**src/rtl/gray_conv_pkg.sv**
```systemverilog
// Shared types and defaults for the shared binary-to-Gray converter arbiter.
// The reference bin2gray here is meant for testbench models; the RTL uses bin2gray_core.
package gray_conv_pkg;

  typedef enum logic {
    EMPTY = 1'b0,
    FULL  = 1'b1
  } state_t;

  localparam int DEF_NREQ  = 4;
  localparam int DEF_WIDTH = 4;
  localparam int MAX_WIDTH = 16;

  // Words narrower than MAX_WIDTH must be zero-extended by the caller.
  function automatic logic [MAX_WIDTH-1:0] bin2gray(input logic [MAX_WIDTH-1:0] bin);
    return bin ^ (bin >> 1);
  endfunction

endpackage

```
**src/rtl/bin2gray_core.sv**
```systemverilog
// Purely combinational binary-to-Gray converter of parameterised width.
module bin2gray_core #(
  parameter int WIDTH = 4
) (
  input  logic [WIDTH-1:0] bin,
  output logic [WIDTH-1:0] gray
);

  assign gray[WIDTH-1] = bin[WIDTH-1];

  for (genvar gi = 0; gi < WIDTH - 1; gi++) begin : g_bit
    assign gray[gi] = bin[gi+1] ^ bin[gi];
  end

endmodule

```
**src/rtl/gray_conv_arbiter.sv**
```systemverilog
// Round-robin arbiter sharing one bin2gray_core between NREQ requesters, with a
// single-entry output buffer. Optional macro GRAY_CONV_ARB_PARITY_EN adds rsp_par.
module gray_conv_arbiter
  import gray_conv_pkg::*;
#(
  parameter  int NREQ  = DEF_NREQ,
  parameter  int WIDTH = DEF_WIDTH,
  localparam int IDW   = $clog2(NREQ)
) (
  input  logic                  clk,
  input  logic                  rst_n,
  input  logic [NREQ-1:0]       req_valid,
  input  logic [NREQ*WIDTH-1:0] req_bin,
  output logic [NREQ-1:0]       req_ready,
  output logic                  rsp_valid,
  output logic [WIDTH-1:0]      rsp_gray,
  output logic [IDW-1:0]        rsp_id,
  input  logic                  rsp_ready
`ifdef GRAY_CONV_ARB_PARITY_EN
  ,
  output logic                  rsp_par
`endif
);

  state_t           state_reg, state_next;
  logic [IDW-1:0]   ptr_reg, ptr_next;
  logic [IDW-1:0]   winner;
  logic             found;
  logic             accept;
  logic [WIDTH-1:0] winner_bin, winner_gray;
  logic [WIDTH-1:0] gray_reg;
  logic [IDW-1:0]   id_reg;

  // Scan requesters starting at the pointer; the extra bit absorbs the wrap.
  always_comb begin
    logic [IDW:0] idx;
    idx    = '0;
    found  = 1'b0;
    winner = '0;
    for (int k = 0; k < NREQ; k++) begin
      idx = {1'b0, ptr_reg} + (IDW+1)'(k);
      if (idx >= (IDW+1)'(NREQ)) begin
        idx = idx - (IDW+1)'(NREQ);
      end
      if (!found && req_valid[idx[IDW-1:0]]) begin
        found  = 1'b1;
        winner = idx[IDW-1:0];
      end
    end
  end

  assign winner_bin = req_bin[int'(winner) * WIDTH +: WIDTH];

  bin2gray_core #(.WIDTH(WIDTH)) u_conv (
    .bin  (winner_bin),
    .gray (winner_gray)
  );

  // Reset gates the grant so nothing is acknowledged while rst_n is low.
  assign accept = rst_n && found && ((state_reg == EMPTY) || rsp_ready);

  for (genvar gi = 0; gi < NREQ; gi++) begin : g_ready
    assign req_ready[gi] = accept && (winner == IDW'(gi));
  end

  always_comb begin
    ptr_next = ptr_reg;
    if (accept) begin
      ptr_next = (winner == IDW'(NREQ - 1)) ? '0 : winner + IDW'(1);
    end
  end

  always_comb begin
    state_next = state_reg;
    case (state_reg)
      EMPTY:   if (accept) state_next = FULL;
      FULL:    if (rsp_ready && !accept) state_next = EMPTY;
      default: state_next = EMPTY;
    endcase
  end

  always_ff @(posedge clk) begin
    if (!rst_n) begin
      state_reg <= EMPTY;
      ptr_reg   <= '0;
      gray_reg  <= '0;
      id_reg    <= '0;
    end else begin
      state_reg <= state_next;
      ptr_reg   <= ptr_next;
      if (accept) begin
        gray_reg <= winner_gray;
        id_reg   <= winner;
      end
    end
  end

`ifdef GRAY_CONV_ARB_PARITY_EN
  logic par_reg;

  always_ff @(posedge clk) begin
    if (!rst_n) begin
      par_reg <= 1'b0;
    end else if (accept) begin
      par_reg <= ^winner_gray;
    end
  end

  assign rsp_par = par_reg;
`endif

  assign rsp_valid = (state_reg == FULL);
  assign rsp_gray  = gray_reg;
  assign rsp_id    = id_reg;

endmodule
```
**config.mk**
```make
export PLATFORM = ihp-sg13g2
export DESIGN_NAME = gray_conv_arbiter
export DESIGN_NICKNAME = d
export VERILOG_FILES = /design/src/rtl/gray_conv_pkg.sv /design/src/rtl/bin2gray_core.sv /design/src/rtl/gray_conv_arbiter.sv
export SDC_FILE = /design/constraint.sdc
export NUM_CORES = 1
export LEC_CHECK = 0
export BUFFER_PORTS_ARGS = -buffer_cell sg13g2_buf_2
export CORE_MARGIN = 30
export CORE_UTILIZATION = 31
export DETAILED_ROUTE_END_ITERATION = 8
export PLACE_DENSITY_LB_ADDON = 0.1
export SYNTH_ARGS = -nofsm -noshare
export SYNTH_HDL_FRONTEND = slang
export SYNTH_HIERARCHICAL = 1
export SYNTH_SLANG_ARGS = --single-unit
```
**constraint.sdc**
```tcl
create_clock -name clk -period 2.4 [get_ports clk]
set_input_delay 0 -clock clk [delete_from_list [all_inputs] [get_ports clk]]
set_output_delay 0 -clock clk [all_outputs]
set_load 0.05 [all_outputs]
```
After elaboration in Yosys (flattened, before gate mapping)
Index checks and enable logic that the tools add are counted.
- add/sub/neg operators: 8
- magnitude comparators: 8
- eq/ne operators: 3
- shift-type cells: 1
- multiplexer cells: 24
- bitwise gates (word level): 4
- reductions and logical operators: 16
- operators by type and width (operator ; number):
    $mux 2 ; 9
    $shiftx 16x5->4 ; 1
    $lt 2x3->1 const B ; 4
    $logic_and 1x1->1 ; 10
    $mux 1 ; 10
    $ge 3x3->1 const B ; 3
    $bmux 1 s2 ; 4
    $sub 2x1->2 const B ; 4
    $add 2x2->3 const B ; 2
    $eq 2x2->1 const B ; 2
    $logic_not 1->1 ; 4
    $add 2x1->3 const B ; 1
    $ge 2x3->1 const B ; 1
    $xor 1x1->1 ; 3
    $add 2x1->2 const B ; 1
    $eq 2x1->1 const B ; 1
    $logic_not 2->1 ; 1
    $pmux 1 s2 ; 1
    $logic_or 1x1->1 ; 1
    $not 1->1 ; 1
- register bits after elaboration: 9

Longest topological paths before layout
Gate-level depths: netlist (run 1).
- word-level depth: 20
- mapped depth: 8

Modules after synthesis
The synthesis (run 1) kept the hierarchy.
- modules (own cells, without submodules) (module ; times used ; cells each ; area an instance (um^2) ; seq. area each (um^2)):
    gray_conv_arbiter ; 1 ; 72 ; 1168.4 ; 440.9
    bin2gray_core ; 1 ; 4 ; 50.8 ; 0.0

Worst setup path after synthesis (run 1)
No wires, ideal clock.
- kind: reg2reg
- start point: register ptr_reg[1]
- end point: register gray_reg[0] (netlist: rsp_gray[0])
- library setup time: 0.126 ns
- arrival time: 1.133 ns
- data required time: 2.274 ns
- path slack: 1.141 ns
- cell stages (with the launch flop): 9
- path buffers: 1
- period minus slack after synthesis: 1.259 ns
- path through: dfrbpq_1 inv_1 a221oi_1 and2_1 buf_8 mux4_1 xor2_1 inv_1 o21ai_1
- longest elaborated chain between the ends: 16
- elaborated cells between the ends (all ways): 41
- ends and longest elaborated chain (what ; RTL line ; text):
    from (decl) ; gray_conv_arbiter.sv:26 ; logic [IDW-1:0] ptr_reg, ptr_next;
    from (signal assigned) ; gray_conv_arbiter.sv:90 ; ptr_reg <= ptr_next;
    branches (longest 13 deep; another with $add 2x1->3) ; -- ;
    $mux 2 (*) ; gray_conv_arbiter.sv:45 ; if (!found && req_valid[idx[IDW-1:0]]) begin
    $shiftx 16x5->4 (*) ; gray_conv_arbiter.sv:52 ; assign winner_bin = req_bin[int'(winner) * WIDTH +: WIDTH];
    net winner_bin[1] ; gray_conv_arbiter.sv:30 ; logic [WIDTH-1:0] winner_bin, winner_gray;
    $xor 1x1->1 (*) ; bin2gray_core.sv:12 ; assign gray[gi] = bin[gi+1] ^ bin[gi];
    net winner_gray[0] ; gray_conv_arbiter.sv:30 ;
    to (signal assigned) ; gray_conv_arbiter.sv:92 ; gray_reg <= winner_gray;
    to (decl) ; gray_conv_arbiter.sv:31 ; logic [WIDTH-1:0] gray_reg;
Mark *: on every way through the listed nets, which the timed path passes. The select of a mux whose other input is x is not followed.
A chain may end at the register's enable or synchronous reset.

Worst setup path after layout (run 1)
- start point: register ptr_reg[1]
- end point: register gray_reg[1] (netlist: rsp_gray[1])
The elaborated chain is that of the path after synthesis.

==> results.yml, run 1 <==
yosys:
  yosys_warnings: 4
  ys_seq_area_frac: 0.362
  syn_avg_cell_area_um2: 16.0
  ys_ff_latch: 9
  synth_top_area_share: 0.362
  syn_area_mm2: 0.00122
  synth_top_area_cell: "dfrbpq_1"
  synth.area.top_cells: "dfrbpq_1 36%, mux4_1 13%, a21oi_1 4.5%, nand3_1 4.5%, o21ai_1 4.5%"
  yosysUniqueCellTypes: 26
  synth_cells: 76
power_and_ir_drop:
  power.density_mw_per_mm2: 287
  peakVddDrop_uv: 687
  p_leak_nw: 142
  fin_total_pwr_mw: 0.448
global_route:
  grt_overflow: 0
  grt_pass1_wl_um: 4560
  grt_max_degree: 9
  grt_pass1_vias: 703
  antenna_found_initial: 0
  grt_usage: 0.0279
clock_network:
  cts_buffers: 3
  post_cts_resize_count: 0
  clk-insertion-delay-late_ns: 0.16
  cts_tree: "built"
  cts_sinks: 9
  path_clk_slew_ns: 0.06
  clock_path_buffers: 2
  holdBufCountCts: 0
  cts-root-buf: "buf_2"
  cts_setup_buffers: 0
  h-tree-depth: 1
placement:
  hpwlAfterDp_um: 2690
  gp_congestion: 0.560
  port_buffers: 33
  place_inst: 115
  placed_cell_area_mm2: 0.00153
  pre_cts_ws_ns: 0.984
timing:
  maxSlewViolCount: 0
  setup_viol: 0
  rsz0062_at_grt: "false"
  min_period_ns: 1.46
  setup_ws_ns: 0.939
  max_clock_freq_mhz: 684
  whs_ns: 0.0580
  tightest_slew_ns: 0.267
  finClkSkew_ns: 0.00807
  setup_tns_ns: 0
  drv_fanout: 0
  period_share: 0.609
  relSlewSlack: 0.893
  hold_viol_final: 0
min_path:
  hold_class: "input pin to flip-flop"
  hold_end: "rsp_valid"
  hold_depth: 3
  hold_path.startpoint: "rsp_ready"
route:
  wl_metal2_um: 1400
  detail_route.drc_violations: 0
  vias: 648
  avgRoutedWirePerCell_um: 26.0
  metal4_wirelength_um: 54
  highest_layer: "Metal4"
  wl_metal3_um: 1650
  dr.pass1.iters: 4
  antenna_left: 0
  wl_um: 3100
  drt_iter0_markers: 40
  viasPerCell: 5.45
setup_path:
  cpLargestDelayFamily: "compound AO/OA/AOI/OAI gates"
  reg2reg_slack_ns: 0.94
  cp_common_cell: "inv_1"
  crit_path_end_kind: "flip-flop"
  cp_slowest_cell: "mux4_1"
  cp-start-kind: "flip-flop"
  r2r-start: "ptr_reg[1]"
  cpPeakStageDelay_ns: 0.29
  reg2regPathDepth: 7
  path_cells: "inv_1 -> a221oi_1 -> and2_1 -> mux4_1 -> xor2_1 -> inv_1 -> o21ai_1"
  reg2reg_to: "rsp_gray[1]"
  required_ns: 2.43
  crit_fanout: 8
  critical_path_buf_inv_count: 2
  cp.arrival_ns: 1.49
  criticalPathCategory: "flip-flop to flip-flop"
layout:
  drive_gt1_frac: 0.319
  largest_reg_flops: 4
  fin_cells: 119
  stdcell_area_mm2: 0.00156
  num_antenna_cells: 0
  finish.utilization: 0.413
  area_delta_synth_final_pct: 28.0
  num-nets-final: 143
die:
  io_pins: 34
  die_w_um: 123
  core_mm2: 0.00377
  die_area_mm2: 0.0151
  rows: 16
  n_tap_cell: 0
  dieHeight_um: 123
  start_util: 0.323
outcome:
  status: "finished, final reports clean"
flow_run:
  maxCapViolCount: 0
## routing by layer
metal   up-vias  track usage
Metal1      355            -
Metal2      284       0.0581
Metal3        9       0.0535
Metal4        0            0
Metal5        -            0
## layout by cell type (no fill, tap or decap), types with 2 or more instances in the layout
master,count
nand3_1,6
buf_2,36
nor2_1,2
a221oi_1,2
nand2b_1,3
mux4_1,4
buf_1,2
inv_1,8
and2_1,4
nor3_1,2
a21oi_1,6
nand2_1,4
dfrbpq_1,9
nor4_1,2
tiehi,9
o21ai_1,6
xor2_1,3
nor2b_1,4
## cell usage after synthesis (all sizes together)
| cell type | instances |
|---|---|
| o21ai | 6 |
| a22oi | 1 |
| buf | 4 |
| dfrbpq | 9 |
| xor2 | 3 |
| and3 | 1 |
| nor3 | 3 |
| and2 | 4 |
| nor2 | 2 |
| nand3 | 6 |
| a221oi | 2 |
| nand2 | 4 |
| inv | 8 |
| tiehi | 1 |
| or4 | 1 |
| nand3b | 1 |
| a21oi | 6 |
| nand2b | 3 |
| nor2b | 4 |
| mux4 | 4 |
| nor4 | 2 |
| or3 | 1 |
## layout make-up
cell class	count	area [µm²]
flip-flops and latches	9	441
tie cells	9	65.3
fillers	255	2210
repair buffers	35	314
inverters	8	56.2
clock inverters	1	5.44
multi-input cells	54	651
clock buffers	3	27.2
## worst register-to-register path: stages, from the launching register on
cell and delay, ns:
dfrbpq_1 0.26, inv_1 0.06, a221oi_1 0.26, and2_1 0.25
mux4_1 0.29, xor2_1 0.09, inv_1 0.04, o21ai_1 0.08
## where the power goes
group	switching [mW]	internal [mW]	total, mW
clock network	0.0341	0.0261	0.0604
logic	0.0866	0.0640	0.151
registers	0.00859	0.229	0.237
## worst max path at each step
| stage | startpoint | depth (start not counted) | to |
|---|---|---|---|
| floorplan | ptr_reg[1] | 8 | rsp_gray[0] |
| global placement | ptr_reg[1] | 7 | rsp_gray[1] |
| detailed placement | ptr_reg[1] | 7 | rsp_gray[1] |
| CTS | ptr_reg[1] | 7 | rsp_gray[1] |
| global route | ptr_reg[1] | 7 | rsp_gray[0] |
| finish | ptr_reg[1] | 7 | rsp_gray[1] |
## cell families (layout without fill, tap and decap cells)
group / count (synthesis) / in the layout / synth area share
other cells: 1 / 9 / 0.00595
compound gates: 15 / 15 / 0.122
simple gates: 32 / 32 / 0.251
mux: 4 / 4 / 0.125
buf+inv: 12 / 47 / 0.0982
xor+xnor: 3 / 3 / 0.0357
flops: 9 / 9 / 0.362
Note: power is estimated with default switching activity, not from simulation.
==> run 2, diff against run 1 <==
==> constraint.sdc (replaced) <==
create_clock -name clk -period 1.35 [get_ports clk]
set_input_delay 0 -clock clk [delete_from_list [all_inputs] [get_ports clk]]
set_output_delay 0 -clock clk [all_outputs]
set_load 0.05 [all_outputs]
==> results.yml, run 2 (synthesis results as in run 1) <==
outcome:
  status: "finished, final reports clean"
clock_network:
  clk-insertion-delay-late_ns: 0.16
  holdBufCountCts: 0
  cts_sinks: 9
  cts-root-buf: "buf_2"
  clock_path_buffers: 2
  h-tree-depth: 1
  path_clk_slew_ns: 0.06
  cts_tree: "built"
  cts_buffers: 3
timing:
  max_clock_freq_mhz: 795
  relSlewSlack: 0.882
  tightest_slew_ns: 0.295
  min_period_ns: 1.26
  setup_viol: 0
  drv_fanout: 0
  setup_tns_ns: 0
  finClkSkew_ns: 0.00121
  maxSlewViolCount: 0
  hold_viol_final: 0
  period_share: 0.932
layout:
  drive_gt1_frac: 0.344
  final_cell_mix: "37 x buf_2, 10 x buf_1, 9 x tiehi"
  num-nets-final: 152
  mostFrequentLayoutCell: "buf_2"
  largest_reg_flops: 4
  stdcell_area_mm2: 0.00164
  num_antenna_cells: 0
  n_fill_cell: 253
  area_delta_synth_final_pct: 34.8
power_and_ir_drop:
  intPower_mw: 0.579
  p_sw_frac: 0.290
  pwr-share-seq: 0.519
  peakVddDrop_uv: 1660
  power.density_mw_per_mm2: 496
  power.share.clock: 0.130
  comb_power_share: 0.351
  power_switching_mw: 0.237
  p_leak_nw: 138
setup_path:
  reg2reg_slack_ns: 0.09
  cp_slowest_cell: "mux4_1"
  r2r-start: "ptr_reg[1]"
  reg2regPathDepth: 7
  required_ns: 1.38
  path_cells: "nand2b_1 -> a21oi_2 -> or3_1 -> mux4_1 -> xor2_1 -> inv_1 -> o21ai_1"
  criticalPathCategory: "flip-flop to flip-flop"
  crit_fanout: 8
  cpPeakStageDelay_ns: 0.27
  reg2reg_to: "rsp_gray[2]"
  cp-start-kind: "flip-flop"
  crit_path_end_kind: "flip-flop"
  cp.arrival_ns: 1.29
route:
  vias: 649
  wl_metal2_um: 1570
  metal4_wirelength_um: 7
  dr.pass1.iters: 4
  antenna_left: 0
  drt_iter0_markers: 21
  wl_metal3_um: 1690
  detail_route.drc_violations: 0
  wl_um: 3270
  viasPerCell: 5.07
  avgRoutedWirePerCell_um: 25.6
min_path:
  hold_class: "input pin to flip-flop"
  hold_end: "rsp_valid"
  hold_path.startpoint: "rsp_ready"
  hold_depth: 3
die:
  die_w_um: 123
  dieHeight_um: 123
  start_util: 0.323
  io_pins: 34
  n_tap_cell: 0
  die_area_mm2: 0.0151
  core_mm2: 0.00377
  rows: 16
global_route:
  grt_usage: 0.0289
  antenna_found_initial: 0
  grt_max_degree: 9
  grt_pass1_wl_um: 4690
  grt_pass1_vias: 712
  grt_overflow: 0
placement:
  hpwlAfterDp_um: 2830
  gp_congestion: 0.557
  port_buffers: 33
  placed_cell_area_mm2: 0.00157
flow_run:
  maxCapViolCount: 0
-- run 2: cell types whose count changed in the layout (fill, tap and decap cells not counted), moves of 2 or more --
| cell | before | now |
|---|---|---|
| dfrbpq_1 | 9 | 7 |
| a21oi_2 | 0 | 2 |
| a21oi_1 | 6 | 4 |
| dfrbpq_2 | 0 | 2 |
| buf_1 | 2 | 10 |
-- run 2: repair_timing --
item,in CTS,in global routing
setup endpoints to repair,0,3
setup buffers,0,3
resized for setup,0,5
-- run 2: metrics by stage --
stage	cells	power, mW	setup slack [ns]	util	hold slack [ns]
floorplan	84	0.633	0.0912	-	0.0910
global placement	121	0.709	0.0668	0.417	0.227
detailed placement	121	0.711	0.0330	0.417	0.237
CTS	125	0.817	0.0103	0.425	0.0634
global route	128	0.854	-0.00310	0.436	0.0758
finish	128	0.816	0.0923	0.436	0.0678
-- run 2: worst max path at each step --
stage | from | endpoint | slack (ns) | cells past startpoint
CTS | ptr_reg[1] | rsp_gray[2] | 0.01 | 7
global route | ptr_reg[1] | rsp_gray[2] | -0.003 | 7
floorplan | ptr_reg[1] | rsp_gray[0] | 0.09 | 8
detailed placement | ptr_reg[1] | rsp_gray[2] | 0.03 | 7
finish | ptr_reg[1] | rsp_gray[2] | 0.09 | 7
global placement | ptr_reg[1] | rsp_gray[2] | 0.07 | 7
-- run 2: routing by layer --
layer / track usage / vias up / part of all wire
Metal1: - / 374 / -
Metal3: 0.0542 / 2 / 0.52
Metal2: 0.0620 / 273 / 0.48
Metal4: 0 / 0 / 0.0021
Metal5: 0 / - / 0
-- run 2: layout make-up --
class | instances | area (µm²) | area share
Multi-Input combinational cell | 54 | 664 | 0.404
Sequential cell | 9 | 445 | 0.270
Timing Repair Buffer | 44 | 381 | 0.232
Tie cell | 9 | 65.3 | 0.0397
Inverter | 8 | 56.2 | 0.0342
Clock buffer | 3 | 27.2 | 0.0166
Clock inverter | 1 | 5.44 | 0.00331
-- run 2: worst max-delay path: cells and delay by family, from the launching register on --
family,cells,cell delay (ns)
AND/OR/NAND/NOR,2,0.29
multiplexers,1,0.27
flip-flops,1,0.23
AO/OA/AOI/OAI,2,0.17
XOR/XNOR,1,0.13
buffers and inverters,1,0.04
-- run 2: power by group through the flow --
| stage | Sequential [mW] | Clock (mW) | Combinational [mW] |
|---|---|---|---|
| finish | 0.423 | 0.106 | 0.286 |
| global route | 0.426 | 0.117 | 0.311 |
| CTS | 0.421 | 0.111 | 0.285 |
| global placement | 0.426 | 0 | 0.283 |
| detailed placement | 0.427 | 0 | 0.284 |
| floorplan | 0.475 | 0 | 0.158 |
==> run 3, diff against run 2 <==
==> constraint.sdc (replaced) <==
create_clock -name clk -period 1.3 [get_ports clk]
set_input_delay 0 -clock clk [delete_from_list [all_inputs] [get_ports clk]]
set_output_delay 0 -clock clk [all_outputs]
set_load 0.05 [all_outputs]
==> results.yml, run 3 (synthesis results as in run 1) <==
clock_network:
  h-tree-depth: 1
  holdBufCountCts: 0
  cts_tree: "built"
  cts_buffers: 3
  cts_sinks: 9
  path_clk_slew_ns: 0.06
  cts-root-buf: "buf_2"
  clk-insertion-delay-late_ns: 0.16
  clock_path_buffers: 2
global_route:
  antenna_found_initial: 0
  grt_pass1_vias: 693
  grt_pass1_wl_um: 4680
  metal3_usage: 0.0547
  grt_overflow: 0
  grt_use_metal2: 0.0614
  grt_max_degree: 9
  top_usage_layer: "Metal2"
  use_metal4: 0
  grt_usage: 0.0289
die:
  die_w_um: 123
  start_util: 0.323
  dieHeight_um: 123
  io_pins: 34
  rows: 16
  die_area_mm2: 0.0151
  core_mm2: 0.00377
  n_tap_cell: 0
setup_path:
  reg2reg_slack_ns: 0.08
  r2r-start: "ptr_reg[1]"
  reg2reg_to: "rsp_gray[1]"
  path_cells: "nand2b_1 -> a21oi_2 -> or3_1 -> mux4_1 -> xor2_1 -> inv_1 -> o21ai_1"
  critical_path_buf_inv_count: 1
  cpPeakStageDelay_ns: 0.25
  required_ns: 1.33
  reg2regPathDepth: 7
  cp.arrival_ns: 1.25
  cpLargestDelayFamily: "simple AND/OR/NAND/NOR gates"
  crit_fanout: 8
  cp_slowest_cell: "mux4_1"
  criticalPathCategory: "flip-flop to flip-flop"
  cp-start-kind: "flip-flop"
  crit_path_end_kind: "flip-flop"
outcome:
  status: "finished, final reports clean"
power_and_ir_drop:
  peakVddDrop_uv: 2610
  p_sw_frac: 0.289
  power_switching_mw: 0.246
  pwr-share-seq: 0.517
  power.share.clock: 0.129
  intPower_mw: 0.606
  fin_total_pwr_mw: 0.852
  comb_power_share: 0.354
  power.density_mw_per_mm2: 507
  p_leak_nw: 133
timing:
  setup_ws_ns: 0.0821
  whs_ns: 0.0573
  maxSlewViolCount: 0
  period_share: 0.937
  finClkSkew_ns: 0.00348
  hold_viol_final: 0
  min_period_ns: 1.22
  rsz0062_at_grt: "false"
  max_clock_freq_mhz: 821
  setup_tns_ns: 0
  relSlewSlack: 0.899
  tightest_slew_ns: 0.252
  setup_viol: 0
  drv_fanout: 0
layout:
  drive_gt1_frac: 0.388
  num_antenna_cells: 0
  mostFrequentLayoutCell: "buf_2"
  seq_area_um2: 445
  largest_reg_flops: 4
  num-nets-final: 153
  multi_input_area_um2: 675
  fin_cells: 129
  final_cell_mix: "39 x buf_2, 9 x tiehi, 8 x inv_1"
  stdcell_area_mm2: 0.00168
  finish.utilization: 0.445
  area_delta_synth_final_pct: 37.8
  n_fill_cell: 267
route:
  wl_metal3_um: 1730
  dr.pass1.iters: 4
  metal4_wirelength_um: 0
  antenna_left: 0
  vias: 674
  drt_iter0_markers: 27
  viasPerCell: 5.22
  wl_metal2_um: 1510
  avgRoutedWirePerCell_um: 25.1
  wl_um: 3240
  detail_route.drc_violations: 0
flow_run:
  maxCapViolCount: 0
placement:
  hpwlAfterDp_um: 2770
  placed_cell_area_mm2: 0.00157
  port_buffers: 33
  gp_congestion: 0.574
  pre_cts_ws_ns: 0.0166
  place_inst: 120
min_path:
  hold_class: "input pin to flip-flop"
  hold_path.startpoint: "rsp_ready"
  hold_end: "rsp_valid"
  hold_depth: 3
## run 3: cell type report
class / count / area share
inverter: 8 / 0.0335
clock buffer: 3 / 0.0162
sequential: 9 / 0.265
clock inverter: 1 / 0.00324
tie: 9 / 0.0389
multi-input combinational: 54 / 0.402
timing repair buffer: 45 / 0.242
## run 3: repair_timing
action | 4_1_cts | 5_1_grt
pin swaps | 0 | 4
setup endpoints to repair | 3 | 6
setup buffers | 0 | 5
resized for setup | 1 | 10
cloned | 0 | 0
## run 3: how the worst max path moves through the flow
stage | slack (ns) | depth (start not counted) | to | start
2_1_floorplan | 0.04 | 8 | rsp_gray[0] | ptr_reg[1]
3_3_place_gp | 0.01 | 8 | rsp_gray[0] | ptr_reg[1]
3_5_place_dp | 0.02 | 7 | rsp_gray[1] | ptr_reg[1]
4_1_cts | 0.02 | 8 | rsp_gray[2] | ptr_reg[0]
5_1_grt | 0.009 | 8 | rsp_gray[1] | ptr_reg[0]
6_report | 0.08 | 7 | rsp_gray[1] | ptr_reg[1]
## run 3: tightest hold or removal path: cells and delay by family
| kind | cells | cell delay (ns) |
|---|---|---|
| AOI/OAI and AO/OA | 1 | 0.06 |
| buffers and inverters | 1 | 0.06 |
| and+or+nand+nor | 1 | 0.07 |
## run 3: power groups by stage
stage	registers, mW	logic (mW)	clock network (mW)
final	0.440	0.302	0.110
after CTS	0.439	0.291	0.119
after global placement	0.443	0.292	0
after floorplan	0.493	0.164	0
after detailed placement	0.445	0.290	0
after global routing	0.442	0.325	0.131
## run 3: metal layers
layer / vias to the layer above / part of all wire
Metal2: 298 / 0.47
Metal5: - / 0
Metal4: 0 / 0
Metal3: 0 / 0.53
Metal1: 376 / -
